`src/rtl/pwm_capture.sv`:
```
// pwm_capture: measures PWM high time and rise-to-rise period in clk cycles,
// flagging a stuck line with a saturating timeout report.
module pwm_capture #(
  parameter int W    = 9,
  parameter int SYNC = 2
) (
  input  logic         clk,
  input  logic         clr,
  input  logic         en,
  input  logic         pwm_in,
  output logic [W-1:0] duty,
  output logic [W-1:0] period,
  output logic         valid,
  output logic         overflow
);
  localparam logic [W-1:0] MAX = {W{1'b1}};
  localparam logic [W-1:0] ONE = W'(1);
  typedef enum logic [1:0] {IDLE, ARM, MEAS} state_t;
  state_t          state, state_n;
  logic [SYNC-1:0] sync;
  logic            pwm_s, pwm_d, rise, at_max;
  logic [W-1:0]    per_cnt, high_cnt, per_n, high_n, duty_n, period_n;
  logic            valid_n, overflow_n;
  assign pwm_s  = sync[SYNC-1];
  assign rise   = pwm_s & ~pwm_d;
  assign at_max = per_cnt == MAX;
  always_ff @(posedge clk) begin
    if (!clr) begin
      state    <= IDLE;
      sync     <= '0;
      pwm_d    <= 1'b0;
      per_cnt  <= '0;
      high_cnt <= '0;
      duty     <= '0;
      period   <= '0;
      valid    <= 1'b0;
      overflow <= 1'b0;
    end else begin
      state    <= state_n;
      sync     <= {sync[SYNC-2:0], pwm_in};
      pwm_d    <= pwm_s;
      per_cnt  <= per_n;
      high_cnt <= high_n;
      duty     <= duty_n;
      period   <= period_n;
      valid    <= valid_n;
      overflow <= overflow_n;
    end
  end
  // A rise outranks the timeout, so a frame of exactly MAX cycles reports normally.
  always_comb begin
    state_n    = state;
    per_n      = per_cnt;
    high_n     = high_cnt;
    duty_n     = duty;
    period_n   = period;
    valid_n    = 1'b0;
    overflow_n = overflow;
    if (!en) begin
      state_n = IDLE;
      per_n   = '0;
      high_n  = '0;
    end else if (state == IDLE) begin
      state_n = ARM;
      per_n   = ONE;
      high_n  = '0;
    end else if (rise) begin
      state_n = MEAS;
      per_n   = ONE;
      high_n  = ONE;
      if (state == MEAS) begin
        period_n   = per_cnt;
        duty_n     = high_cnt;
        valid_n    = 1'b1;
        overflow_n = 1'b0;
      end
    end else if (at_max) begin
      state_n    = ARM;
      per_n      = ONE;
      high_n     = '0;
      period_n   = MAX;
      duty_n     = pwm_s ? MAX : '0;
      valid_n    = 1'b1;
      overflow_n = 1'b1;
    end else begin
      per_n  = per_cnt + ONE;
      high_n = (state == MEAS) ? high_cnt + W'(pwm_s) : '0;
    end
  end
endmodule

```
`config.mk`:
```
export PLATFORM = ihp-sg13g2
export DESIGN_NAME = pwm_capture
export DESIGN_NICKNAME = d
export VERILOG_FILES = /design/src/rtl/pwm_capture.sv
export SDC_FILE = /design/constraint.sdc
export NUM_CORES = 1
export LEC_CHECK = 0
export ABC_AREA = 0
export CELL_PAD_IN_SITES_DETAIL_PLACEMENT = 1
export CELL_PAD_IN_SITES_GLOBAL_PLACEMENT = 1
export CORE_AREA = 30 30 121 124
export CTS_CLUSTER_DIAMETER = 50
export DETAILED_ROUTE_END_ITERATION = 10
export DIE_AREA = 0 0 151 154
export DONT_BUFFER_PORTS = 1
export PLACE_DENSITY_LB_ADDON = 0.1
export SLEW_MARGIN = 5
export SYNTH_ARGS = -nofsm -noshare
export SYNTH_HDL_FRONTEND = slang
export SYNTH_SLANG_ARGS = --single-unit
```
`constraint.sdc`:
```
create_clock -name clk -period 1.02 [get_ports clk]
set_input_delay 0.102 -clock clk [delete_from_list [all_inputs] [get_ports clk]]
set_output_delay 0.102 -clock clk [all_outputs]
set_load 0.01 [all_outputs]
```
Yosys cells after proc, flatten, opt, wreduce, memory -nomap -nowiden

Index checks and enable logic that the tools add are counted.

Bits in registers: 43
Input bits: 4
Output and inout port bits: 20
Word-level logic and storage cells: 53

$add $sub $neg: 2
Equal/unequal tests: 3
Multiplexer cells: 22
Bitwise operators: 6
Reduce and logical (&&, ||, !) cells: 8

Operator list:

| kind                  | count |
|---|---|
| $mux W9               | 7 |
| $mux W1               | 13 |
| $add A9 B1 Y9         | 1 |
| $add A9 B1 Y9 const B | 1 |
| $eq A9 B9 Y1 const B  | 1 |
| $reduce_or A6 Y1      | 1 |
| $not A1 Y1            | 5 |
| $reduce_or A5 Y1      | 1 |
| $mux W2               | 2 |
| $reduce_and A4 Y1     | 1 |
| $reduce_bool A3 Y1    | 1 |
| $reduce_or A3 Y1      | 1 |
| $eq A2 B2 Y1 const B  | 1 |
| $logic_not A2 Y1      | 1 |
| $ne A2 B1 Y1 const B  | 1 |
| $reduce_and A2 Y1     | 1 |
| $reduce_bool A2 Y1    | 1 |
| $and A1 B1 Y1         | 1 |

Logic depth before layout (Yosys ltp)

Gate-level depths: netlist (run 1).

Depth in word-level cells: 4
Gate-level depth with buffers: 6
Gate-level depth less buffers: 4

Least setup slack after synthesis (run 1)

OpenSTA, ideal clock, no wires.

Path kind: reg-to-reg
Start: register per_cnt[1]
End: register high_cnt[8]
Setup time: 0.119 ns
Data arrival time: 0.850 ns
Required time: 0.901 ns
Slack: 0.051 ns
Cell stages (with the launch flop): 7
Path buffers: 2
Clock period less this slack: 0.969 ns
Path through: dfrbpq_1 > and4_1 > buf_4 > nand3_1 > nand3_1 > buf_4 > nor2_1

Longest elaborated chain between the ends: 2

Ends and longest elaborated chain:

| element                           | line | source |
|---|---|---|
| from (decl)                       | 22   | `logic [W-1:0] per_cnt, high_cnt, per_n, high_n, duty_n, period_n;` |
| from (signal assigned)            | 42   | `per_cnt <= per_n;` |
| $eq A9 B9 Y1                      | 26   | `assign at_max = per_cnt == MAX;` |
| $reduce_or A6 Y1 (no source line) | -    |  |
| to (signal assigned)              | 43   | `high_cnt <= high_n;` |
| to (decl)                         | 22   |  |

Every way passes these cells.
A chain may end at the register's enable or synchronous reset.

Worst setup path after layout (run 1)

Start: register pwm_d
End: register duty[1]

Longest elaborated chain between the ends: 4
Elaborated cells on any way between the ends: 6
Those cells by class: eq/ne (1); mux (1); bitwise (2); reduce/logical (2)

Ends and longest elaborated chain:

| element                                                                    | line | source |
|---|---|---|
| from (decl)                                                                | 21   | `logic pwm_s, pwm_d, rise, at_max;` |
| from (signal assigned)                                                     | 41   | `pwm_d <= pwm_s;` |
| $not A1 Y1 (*)                                                             | 25   | `assign rise = pwm_s & ~pwm_d;` |
| $and A1 B1 Y1 (*)                                                          | 25   |  |
| $ne A2 B1 Y1 (no source line) / $reduce_bool A2 Y1 (equally long branches) | -    |  |
| $reduce_and A4 Y1 (no source line)                                         | -    |  |
| to (signal assigned)                                                       | 44   | `duty <= duty_n;` |
| to (decl)                                                                  | 11   | `output logic [W-1:0] duty,` |

Mark *: on every way between the ends. The rest lies on a longest branch, timed or not.

==> flow_metrics.env, run 1 <==
export IMPL_grt_ovfl_total=0
export IMPL_antenna_left=0
export IMPL_worst_pin_slew_ps=241
export IMPL_end_kind="register"
export IMPL_fp_dieW_um=151
export IMPL_p_per_area_nw_per_um2=725
export IMPL_ioPinCount=24
export IMPL_finalPower_uw=3090
export IMPL_clk_latency_ps=230
export IMPL_cp_start_kind="register"
export IMPL_holdWs_ps=13.4
export IMPL_top_usage_layer="Metal2"
export IMPL_avgSynthCellArea_sq_um=18.2
export IMPL_period_share_pct=95.5
export IMPL_cts_tree="done"
export IMPL_totalWireLength_um=6610
export IMPL_viasPerCell=5.27
export IMPL_crit_type="reg2reg"
export IMPL_wl_metal2_um=3600
export IMPL_port_buffers=0
export IMPL_clk_pin_slew_worst_paths_ps=50
export IMPL_syn_inst=198
export IMPL_final_max_slew_viol_count=0
export IMPL_ir_drop_uv=4910
export IMPL_path_max_fanout=8
export IMPL_grt_pass1_wl_um=10400
export IMPL_grt_pass1_vias=1627
export IMPL_worst_clock_skew_ps=3.85
export IMPL_track_usage_pct=4.00
export IMPL_finalSetupViolCount=0
export IMPL_fmax_mhz=1030
export IMPL_crit_required_ps=1130
export IMPL_std_cell_rows=24
export IMPL_place_gp_congestion=0.497
export IMPL_cts_root_buf="buf_4"
export IMPL_cts_sinks=43
export IMPL_core_sq_um=8230
export IMPL_syn_cell_area_sq_um=3600
export IMPL_start_util_pct=43.7
export IMPL_timing_max_cap_violations=0
export IMPL_yosysSeqAreaShare_pct=58.5
export IMPL_drv_fanout=0
export IMPL_grt_max_degree=13
export IMPL_drive_gt1_share_pct=9.49
export IMPL_wl_metal3_um=2990
export IMPL_htree_levels=3
export IMPL_hp_class="in2reg"
export IMPL_cts_buffer_depth=2
export IMPL_n_antenna_cell=0
export IMPL_via_count=1444
export IMPL_synth_warnings=1
export IMPL_seq_area_sq_um=2110
export IMPL_min_period_ps=974
export IMPL_die_h_um=154
export IMPL_slew_headroom_pct=90.4
export IMPL_dr_pass1_iters=4
export IMPL_antenna_found_initial=0
export IMPL_gr_usage_metal4_pct=0
export IMPL_metal3_usage_pct=6.51
export IMPL_drc=0
export IMPL_synth_seq_cells=43
export IMPL_syn2layout_area_growth_pct=18.3
export IMPL_die_area_sq_um=23300
export IMPL_hold_violations=0
export IMPL_rsz0062_at_grt="no"
export IMPL_num_fill_cells=568
export IMPL_multi_input_area_sq_um=1280
export IMPL_use_metal2_pct=9.78
export IMPL_num_nets_final=275
export IMPL_cp_arrival_ps=1090
export IMPL_wl_per_cell_um=24.1
export IMPL_synth_distinct_cells=31
export IMPL_n_tap_cell=0
export IMPL_dp_hpwl_um=5190
export IMPL_status="completed"
export IMPL_drt_iter0_drc=61
export IMPL_cts_inserted_buffers=9
export IMPL_metal4RoutedLength_um=15
export IMPL_setup_tns_ps=0
export IMPL_p_leak_uw=0.235
-- synth_stat cells --
library cell	instances	area, sq um
xor2_1	10	145
or2_1	2	18.1
and2_1	6	54.4
and3_1	1	12.7
a21oi_1	12	109
a221oi_1	1	14.5
nand2_2	1	10.9
a21o_1	1	12.7
and2_2	1	10.9
buf_2	3	27.2
and4_1	4	58.1
nand3b_1	1	12.7
nand2b_2	1	14.5
nor3_1	4	36.3
nor2_1	20	145
mux2_1	3	54.4
xnor2_1	6	87.1
tiehi	1	7.26
nand4_1	5	54.4
dfrbpq_1	43	2110
nor2b_1	2	18.1
buf_1	3	21.8
o21ai_1	20	181
nand2_1	5	36.3
nand2b_1	3	27.2
nand3_1	6	54.4
a22oi_1	6	65.1
nor4_1	2	21.8
buf_4	4	58.1
inv_1	20	109
a21oi_2	1	14.5
-- what timing repair did --
item                                    in CTS  in global routing
endpoints found under the setup margin       0                 23
resized for setup                            0                 10
setup buffers                                0                  2
endpoints found under the hold margin       13                  0
hold buffers                                 3                  0
-- logic make-up (layout without fill, tap and decap cells) --
logic type,Yosys count,count (layout),share of synthesized area [%]
other cells,1,43,0.202
buf+inv,30,64,6.00
flops,43,43,58.5
compound gates,41,41,11.0
mux,3,3,1.51
simple gates,64,64,16.3
xor+xnor,16,16,6.45
-- critical path: stages, from the launching register on --
cell      delay, ps
dfrbpq_1        180
nand2b_2        130
and4_1          130
a21oi_2         110
buf_4           140
mux2_1          160
-- path summary, 6_finish.rpt --
path | startpoint | endpoint | slack (ps) | depth (start not counted)
max | pwm_d | duty[1] | 50 | 5
min | en | state[0] | 10 | 2
max reg2reg | pwm_d | duty[1] | 50 | 5
min reg2reg | sync[0] | sync[1] | 290 | 1
-- state kept, by name (all words and copies together) (netlist names) --
signal    flops
state         2
period        9
valid         1
high_cnt      9
per_cnt       9
sync          2
overflow      1
duty          9
pwm_d         1
-- stage by stage --
| step | worst slack (ps) | utilization, % | area, sq um | cells |
|---|---|---|---|---|
| 6_report | 46.2 | 51.8 | 4260 | 274 |
| 5_1_grt | 2.14 | 51.8 | 4260 | 274 |
| 4_1_cts | 5.20 | 51.0 | 4200 | 270 |
| 3_5_place_dp | 26.7 | 48.5 | 3990 | 253 |
| 3_3_place_gp | 65.9 | 48.5 | 3990 | 253 |
| 2_1_floorplan | 51.0 | - | 3900 | 240 |
-- power by group --
part | internal (uW) | total [uW] | switching [uW]
Clock | 339 | 716 | 377
Combinational | 27.0 | 81.1 | 54.1
Sequential | 2290 | 2290 | 4.70
-- area by class of cell --
| cell class | instances | share of cell area [%] |
|---|---|---|
| inverter | 20 | 2.56 |
| multi-input combinational | 124 | 30.0 |
| clock buffer | 9 | 3.07 |
| timing repair buffer | 30 | 6.86 |
| clock inverter | 5 | 0.639 |
| tie | 43 | 7.33 |
| sequential | 43 | 49.5 |
-- per-layer routing --
| metal | share of wire, % | up-vias |
|---|---|---|
| Metal3 | 45 | 6 |
| Metal1 | - | 803 |
| Metal2 | 54 | 635 |
| Metal5 | 0 | - |
| Metal4 | 0.23 | 0 |
-- cell usage in the layout, fill, tap and decap left out, types with 2 or more instances in the layout --
cell type | Yosys | final
a21oi_1 | 12 | 12
a22oi_1 | 6 | 6
and2_1 | 6 | 6
and4_1 | 4 | 3
buf_1 | 3 | 18
buf_2 | 3 | 5
buf_4 | 4 | 12
dfrbpq_1 | 43 | 41
dfrbpq_2 | 0 | 2
dlygate4sd3_1 | 0 | 3
inv_1 | 20 | 25
mux2_1 | 3 | 3
nand2_1 | 5 | 5
nand2b_1 | 3 | 3
nand3_1 | 6 | 6
nand4_1 | 5 | 5
nor2_1 | 20 | 20
nor2b_1 | 2 | 2
nor3_1 | 4 | 3
nor4_1 | 2 | 2
o21ai_1 | 20 | 20
or2_1 | 2 | 2
tiehi | 1 | 43
xnor2_1 | 6 | 6
xor2_1 | 10 | 10
(Power assumes the default switching activity.)
==> run 2: changes to the inputs <==
- CELL_PAD_IN_SITES_DETAIL_PLACEMENT: 1 -> 0
- CTS_CLUSTER_DIAMETER: 50 -> 80
==> run 2 against run 1 <==
Power about the same. Combinational power is essentially flat. Sequential share of layout area shrank 0.29 points. Cell count is 0.73% higher. Final area increased by 0.51%. Utilization increased by 0.26 points. Register-to-register slack about the same. Sequential cell count unchanged. Critical path depth is the same. Largest cell class unchanged.
==> flow_metrics.env, run 2 (synthesis results as in run 1) <==
export IMPL_start_util_pct=43.7
export IMPL_dr_pass1_iters=4
export IMPL_fmax_mhz=1020
export IMPL_final_cell_area_sq_um=4280
export IMPL_grt_ovfl_total=0
export IMPL_track_usage_pct=3.65
export IMPL_std_cell_rows=24
export IMPL_n_antenna_cell=0
export IMPL_placed_cell_area_sq_um=3990
export IMPL_grt_max_degree=13
export IMPL_cts_tree="done"
export IMPL_finalSetupViolCount=0
export IMPL_ioPinCount=24
export IMPL_rsz0062_at_grt="yes"
export IMPL_die_area_sq_um=23300
export IMPL_drv_fanout=0
export IMPL_hold_violations=0
export IMPL_place_gp_congestion=0.497
export IMPL_worst_clock_skew_ps=4.75
export IMPL_cp_start_kind="register"
export IMPL_cts_sinks=43
export IMPL_grt_pass1_wl_um=9230
export IMPL_drt_iter0_drc=47
export IMPL_die_h_um=154
export IMPL_grt_pass1_vias=1554
export IMPL_p_per_area_nw_per_um2=721
export IMPL_cts_inserted_buffers=9
export IMPL_p_leak_uw=0.260
export IMPL_drc=0
export IMPL_fp_dieW_um=151
export IMPL_cts_root_buf="buf_4"
export IMPL_num_nets_final=277
export IMPL_final_max_slew_viol_count=0
export IMPL_path_max_fanout=6
export IMPL_via_count=1476
export IMPL_fin_util_pct=52.0
export IMPL_totalWireLength_um=5860
export IMPL_status="completed"
export IMPL_timing_max_cap_violations=0
export IMPL_period_share_pct=95.8
export IMPL_mostFrequentLayoutCell="tiehi"
export IMPL_htree_levels=3
export IMPL_port_buffers=0
export IMPL_min_period_ps=978
export IMPL_drive_gt1_share_pct=8.33
export IMPL_wl_per_cell_um=21.2
export IMPL_n_tap_cell=0
export IMPL_finalPower_uw=3090
export IMPL_clk_latency_ps=230
export IMPL_ir_drop_uv=4350
export IMPL_core_sq_um=8230
export IMPL_slew_headroom_pct=90.7
export IMPL_dp_hpwl_um=4550
export IMPL_end_kind="register"
export IMPL_syn2layout_area_growth_pct=19.0
export IMPL_crit_type="reg2reg"
export IMPL_num_fill_cells=475
export IMPL_antenna_left=0
export IMPL_cp_arrival_ps=1090
export IMPL_viasPerCell=5.35
export IMPL_worst_pin_slew_ps=234
export IMPL_mostFrequentLayoutCells="tiehi (43), dfrbpq_1 (42), inv_1 (25)"
export IMPL_antenna_found_initial=0
export IMPL_crit_required_ps=1130
export IMPL_hp_class="in2reg"
export IMPL_clk_pin_slew_worst_paths_ps=40
export IMPL_setup_tns_ps=0
export IMPL_cts_buffer_depth=2
## run 2: path summary, 6_finish.rpt
kind	start	endpoint	slack [ps]	cells past startpoint
worst min-delay path	clr	state[0]	20	2
worst min register to register	sync[0]	sync[1]	280	1
worst max register to register	state[0]	duty[0]	40	5
worst max-delay path	state[0]	duty[0]	40	5
## run 2: critical path: stages (launching register included)
cell and delay [ps]:
dfrbpq_1 230, or2_1 110, and4_1 180, a21oi_2 100, buf_1 110, mux2_1 130
## run 2: area by class of cell
| cell class | instances | area (sq um) | area share, % |
|---|---|---|---|
| sequential | 43 | 2110 | 49.2 |
| multi-input combinational | 124 | 1280 | 29.9 |
| timing repair buffer | 32 | 316 | 7.37 |
| tie | 43 | 312 | 7.29 |
| clock buffer | 9 | 131 | 3.05 |
| inverter | 20 | 109 | 2.54 |
| clock inverter | 5 | 27.2 | 0.636 |
## run 2: timing repair
action / in CTS / in global routing
resized for setup: 0 / 7
endpoints found under the hold margin: 15 / 0
setup buffers: 0 / 3
endpoints found under the setup margin: 0 / 23
hold buffers: 4 / 0
## run 2: metrics by stage
| stage | setup WS [ps] | hold slack, ps | std cells |
|---|---|---|---|
| 2_1_floorplan | 51.0 | 193 | 240 |
| 3_3_place_gp | 65.9 | 199 | 253 |
| 3_5_place_dp | 43.3 | 195 | 253 |
| 4_1_cts | 21.3 | 3.58 | 271 |
| 5_1_grt | -26.1 | 3.50 | 276 |
| 6_report | 42.4 | 17.2 | 276 |
## run 2: where the power goes
| group | internal (uW) | switching [uW] |
|---|---|---|
| combinational | 28.5 | 52.2 |
| clock | 339 | 376 |
| sequential | 2290 | 4.48 |
| total | 2650 | 433 |
## run 2: per-layer routing
metal / routed length (um) / track usage, %
Metal4: 56 / 0
Metal3: 2950 / 6.50
Metal2: 2850 / 8.26
Metal5: 0 / 0
==> run 3: changes to the inputs <==
--- a/config.mk
+++ b/config.mk
@@ -8,8 +8,9 @@
 export ABC_AREA = 0
+export CAP_MARGIN = 0
 export CELL_PAD_IN_SITES_DETAIL_PLACEMENT = 0
 export CELL_PAD_IN_SITES_GLOBAL_PLACEMENT = 1
-export CORE_AREA = 30 30 121 124
+export CORE_AREA = 35 35 126 129
 export CTS_CLUSTER_DIAMETER = 80
 export DETAILED_ROUTE_END_ITERATION = 10
-export DIE_AREA = 0 0 151 154
+export DIE_AREA = 0 0 161 164
 export DONT_BUFFER_PORTS = 1
==> constraint.sdc (replaced) <==
create_clock -name clk -period 1.02 [get_ports clk]
set_input_delay 0.153 -clock clk [delete_from_list [all_inputs] [get_ports clk]]
set_output_delay 0.153 -clock clk [all_outputs]
set_load 0.01 [all_outputs]
==> run 3 against run 2 <==
Fmax up 1.1%. Worst setup slack better by 11 ps. Power about the same. Final area down 0.30%. Global-route usage down 0.51 points. Cell count unchanged. Critical path depth unchanged. Sequential cell count unchanged. Register-to-register slack about the same. Clock skew up 0.78 ps. Combinational power down 3.3%. Wire length up 2.7%. Largest power group unchanged. Highest routed layer unchanged.
==> flow_metrics.env, run 3 (synthesis results as in run 1) <==
export IMPL_status="completed"
export IMPL_highest_layer="Metal4"
export IMPL_place_gp_congestion=0.466
export IMPL_dp_hpwl_um=4630
export IMPL_track_usage_pct=3.15
export IMPL_std_cell_rows=24
export IMPL_critPathTopFamily="simple AND/OR/NAND/NOR gates"
export IMPL_htree_levels=3
export IMPL_p_per_area_nw_per_um2=722
export IMPL_fmax_mhz=1030
export IMPL_wl_per_cell_um=21.8
export IMPL_n_antenna_cell=0
export IMPL_drc=0
export IMPL_min_from="clr"
export IMPL_reg2regPathDepth=5
export IMPL_crit_required_ps=1130
export IMPL_p_leak_uw=0.259
export IMPL_drive_gt1_share_pct=9.06
export IMPL_grt_pass1_wl_um=9240
export IMPL_via_count=1433
export IMPL_holdWs_ps=16.0
export IMPL_viasPerCell=5.19
export IMPL_die_area_sq_um=26400
export IMPL_rrSetupSlack_ps=50
export IMPL_switching_share_pct=14.0
export IMPL_ir_drop_uv=6210
export IMPL_cts_root_buf="buf_4"
export IMPL_worst_clock_skew_ps=5.53
export IMPL_timing_max_cap_violations=0
export IMPL_seq_area_sq_um=2110
export IMPL_switching_power_uw=431
export IMPL_cp_arrival_ps=1080
export IMPL_cp_start_kind="register"
export IMPL_min_to="period[4]"
export IMPL_wl_metal2_um=3030
export IMPL_mostFrequentLayoutCells="tiehi (43), dfrbpq_1 (42), inv_1 (25)"
export IMPL_cts_inserted_buffers=9
export IMPL_grt_ovfl_total=0
export IMPL_path_max_fanout=6
export IMPL_grt_pass1_vias=1524
export IMPL_num_nets_final=277
export IMPL_min_period_ps=967
export IMPL_crit_chain="or2_1, and4_1, a21oi_2, buf_2, mux2_1"
export IMPL_rsz0062_at_grt="yes"
export IMPL_mostFrequentLayoutCell="tiehi"
export IMPL_placed_cell_area_sq_um=3980
export IMPL_p_int_uw=2650
export IMPL_drv_fanout=0
export IMPL_clk_latency_ps=230
export IMPL_crit_type="reg2reg"
export IMPL_clkPwrFrac_pct=23.2
export IMPL_drt_iter0_drc=55
export IMPL_r2r_end="duty[6]"
export IMPL_period_share_pct=94.8
export IMPL_multi_input_area_sq_um=1280
export IMPL_start_util_pct=43.7
export IMPL_r2r_start="state[1]"
export IMPL_port_buffers=0
export IMPL_cts_tree="done"
export IMPL_worst_pin_slew_ps=224
export IMPL_slew_headroom_pct=91.1
export IMPL_cts_buffer_depth=2
export IMPL_num_fill_cells=486
export IMPL_n_tap_cell=0
export IMPL_antenna_left=0
export IMPL_ioPinCount=24
export IMPL_totalWireLength_um=6020
export IMPL_dr_pass1_iters=4
export IMPL_metal4RoutedLength_um=9
export IMPL_pwr_share_comb_pct=2.5
export IMPL_finalSetupViolCount=0
export IMPL_core_sq_um=8230
export IMPL_cp_slowest_stage_delay_ps=220
export IMPL_end_kind="register"
export IMPL_grt_max_degree=20
export IMPL_syn2layout_area_growth_pct=18.6
export IMPL_clk_pin_slew_worst_paths_ps=50
export IMPL_hp_class="in2reg"
export IMPL_final_cell_area_sq_um=4270
export IMPL_wl_metal3_um=2980
export IMPL_cpMaxStageDelayCell="dfrbpq_1"
export IMPL_antenna_found_initial=0
export IMPL_cts_sinks=43
export IMPL_hold_violations=0
export IMPL_whs_path_depth=2
export IMPL_die_h_um=164
export IMPL_cp_num_buf_inv=1
export IMPL_fp_dieW_um=161
export IMPL_p_seq_share_pct=74.3
export IMPL_final_max_slew_viol_count=0
run 3: cell count changes in the layout (fill, tap and decap cells not counted):
cell           change
nor2_1             -1
dlygate4sd3_1      -1
buf_2              +1
buf_4              +1
nor2_2             +1
buf_8              -1
run 3: layout make-up:
class,instances,share of cell area (%)
sequential,43,49.4
multi-input combinational,124,30.0
tie,43,7.31
timing repair buffer,32,7.01
clock buffer,9,3.06
inverter,20,2.55
clock inverter,5,0.637
run 3: how the worst max path moves through the flow:
stage / start / to / cells after the start
final: state[1] / duty[6] / 5
after global routing: per_cnt[3] / duty[7] / 5
after CTS: state[0] / high_cnt[3] / 6
after detailed placement: sync[1] / high_cnt[6] / 5
after global placement: sync[1] / high_cnt[6] / 5
after floorplan: per_cnt[1] / high_cnt[8] / 6
run 3: power groups by stage:
stage               sequential [uW]  clock (uW)  combinational [uW]
CTS                            2290         746                62.9
floorplan                      2320           0                53.6
finish                         2290         716                78.1
detailed placement             2320           0                62.3
global placement               2320           0                61.8
global route                   2290         812                88.5
run 3: through the flow:
stage | power [uW] | cells | util, % | TNS, ps | setup WS [ps]
final | 3080 | 276 | 51.9 | 0 | 53.1
after global routing | 3190 | 276 | 51.9 | -23.5 | -8.32
after CTS | 3100 | 270 | 50.4 | 0 | 2.09
after detailed placement | 2380 | 254 | 48.3 | -4.49 | -4.49
after global placement | 2380 | 254 | 48.3 | 0 | 0.213
after floorplan | 2370 | 240 | - | 0 | 51.0
run 3: worst register-to-register path, stage delays in order (launching register included):
cell and delay, ps:
dfrbpq_1 220, or2_1 100, and4_1 180, a21oi_2 110
buf_2 110, mux2_1 120
run 3: metal layers:
layer / vias to the layer above / global-route usage, %
Metal3: 4 / 5.64
Metal2: 625 / 7.10
Metal1: 804 / -
Metal4: 0 / 0
Metal5: - / 0
run 3: timing repair:
item | in CTS | in global routing
hold endpoints to repair | 0 | 3
gates resized for setup | 1 | 11
pin swaps | 1 | 3
gates cloned | 0 | 0
setup buffers | 2 | 3
setup endpoints to repair | 5 | 30
hold buffers | 0 | 3
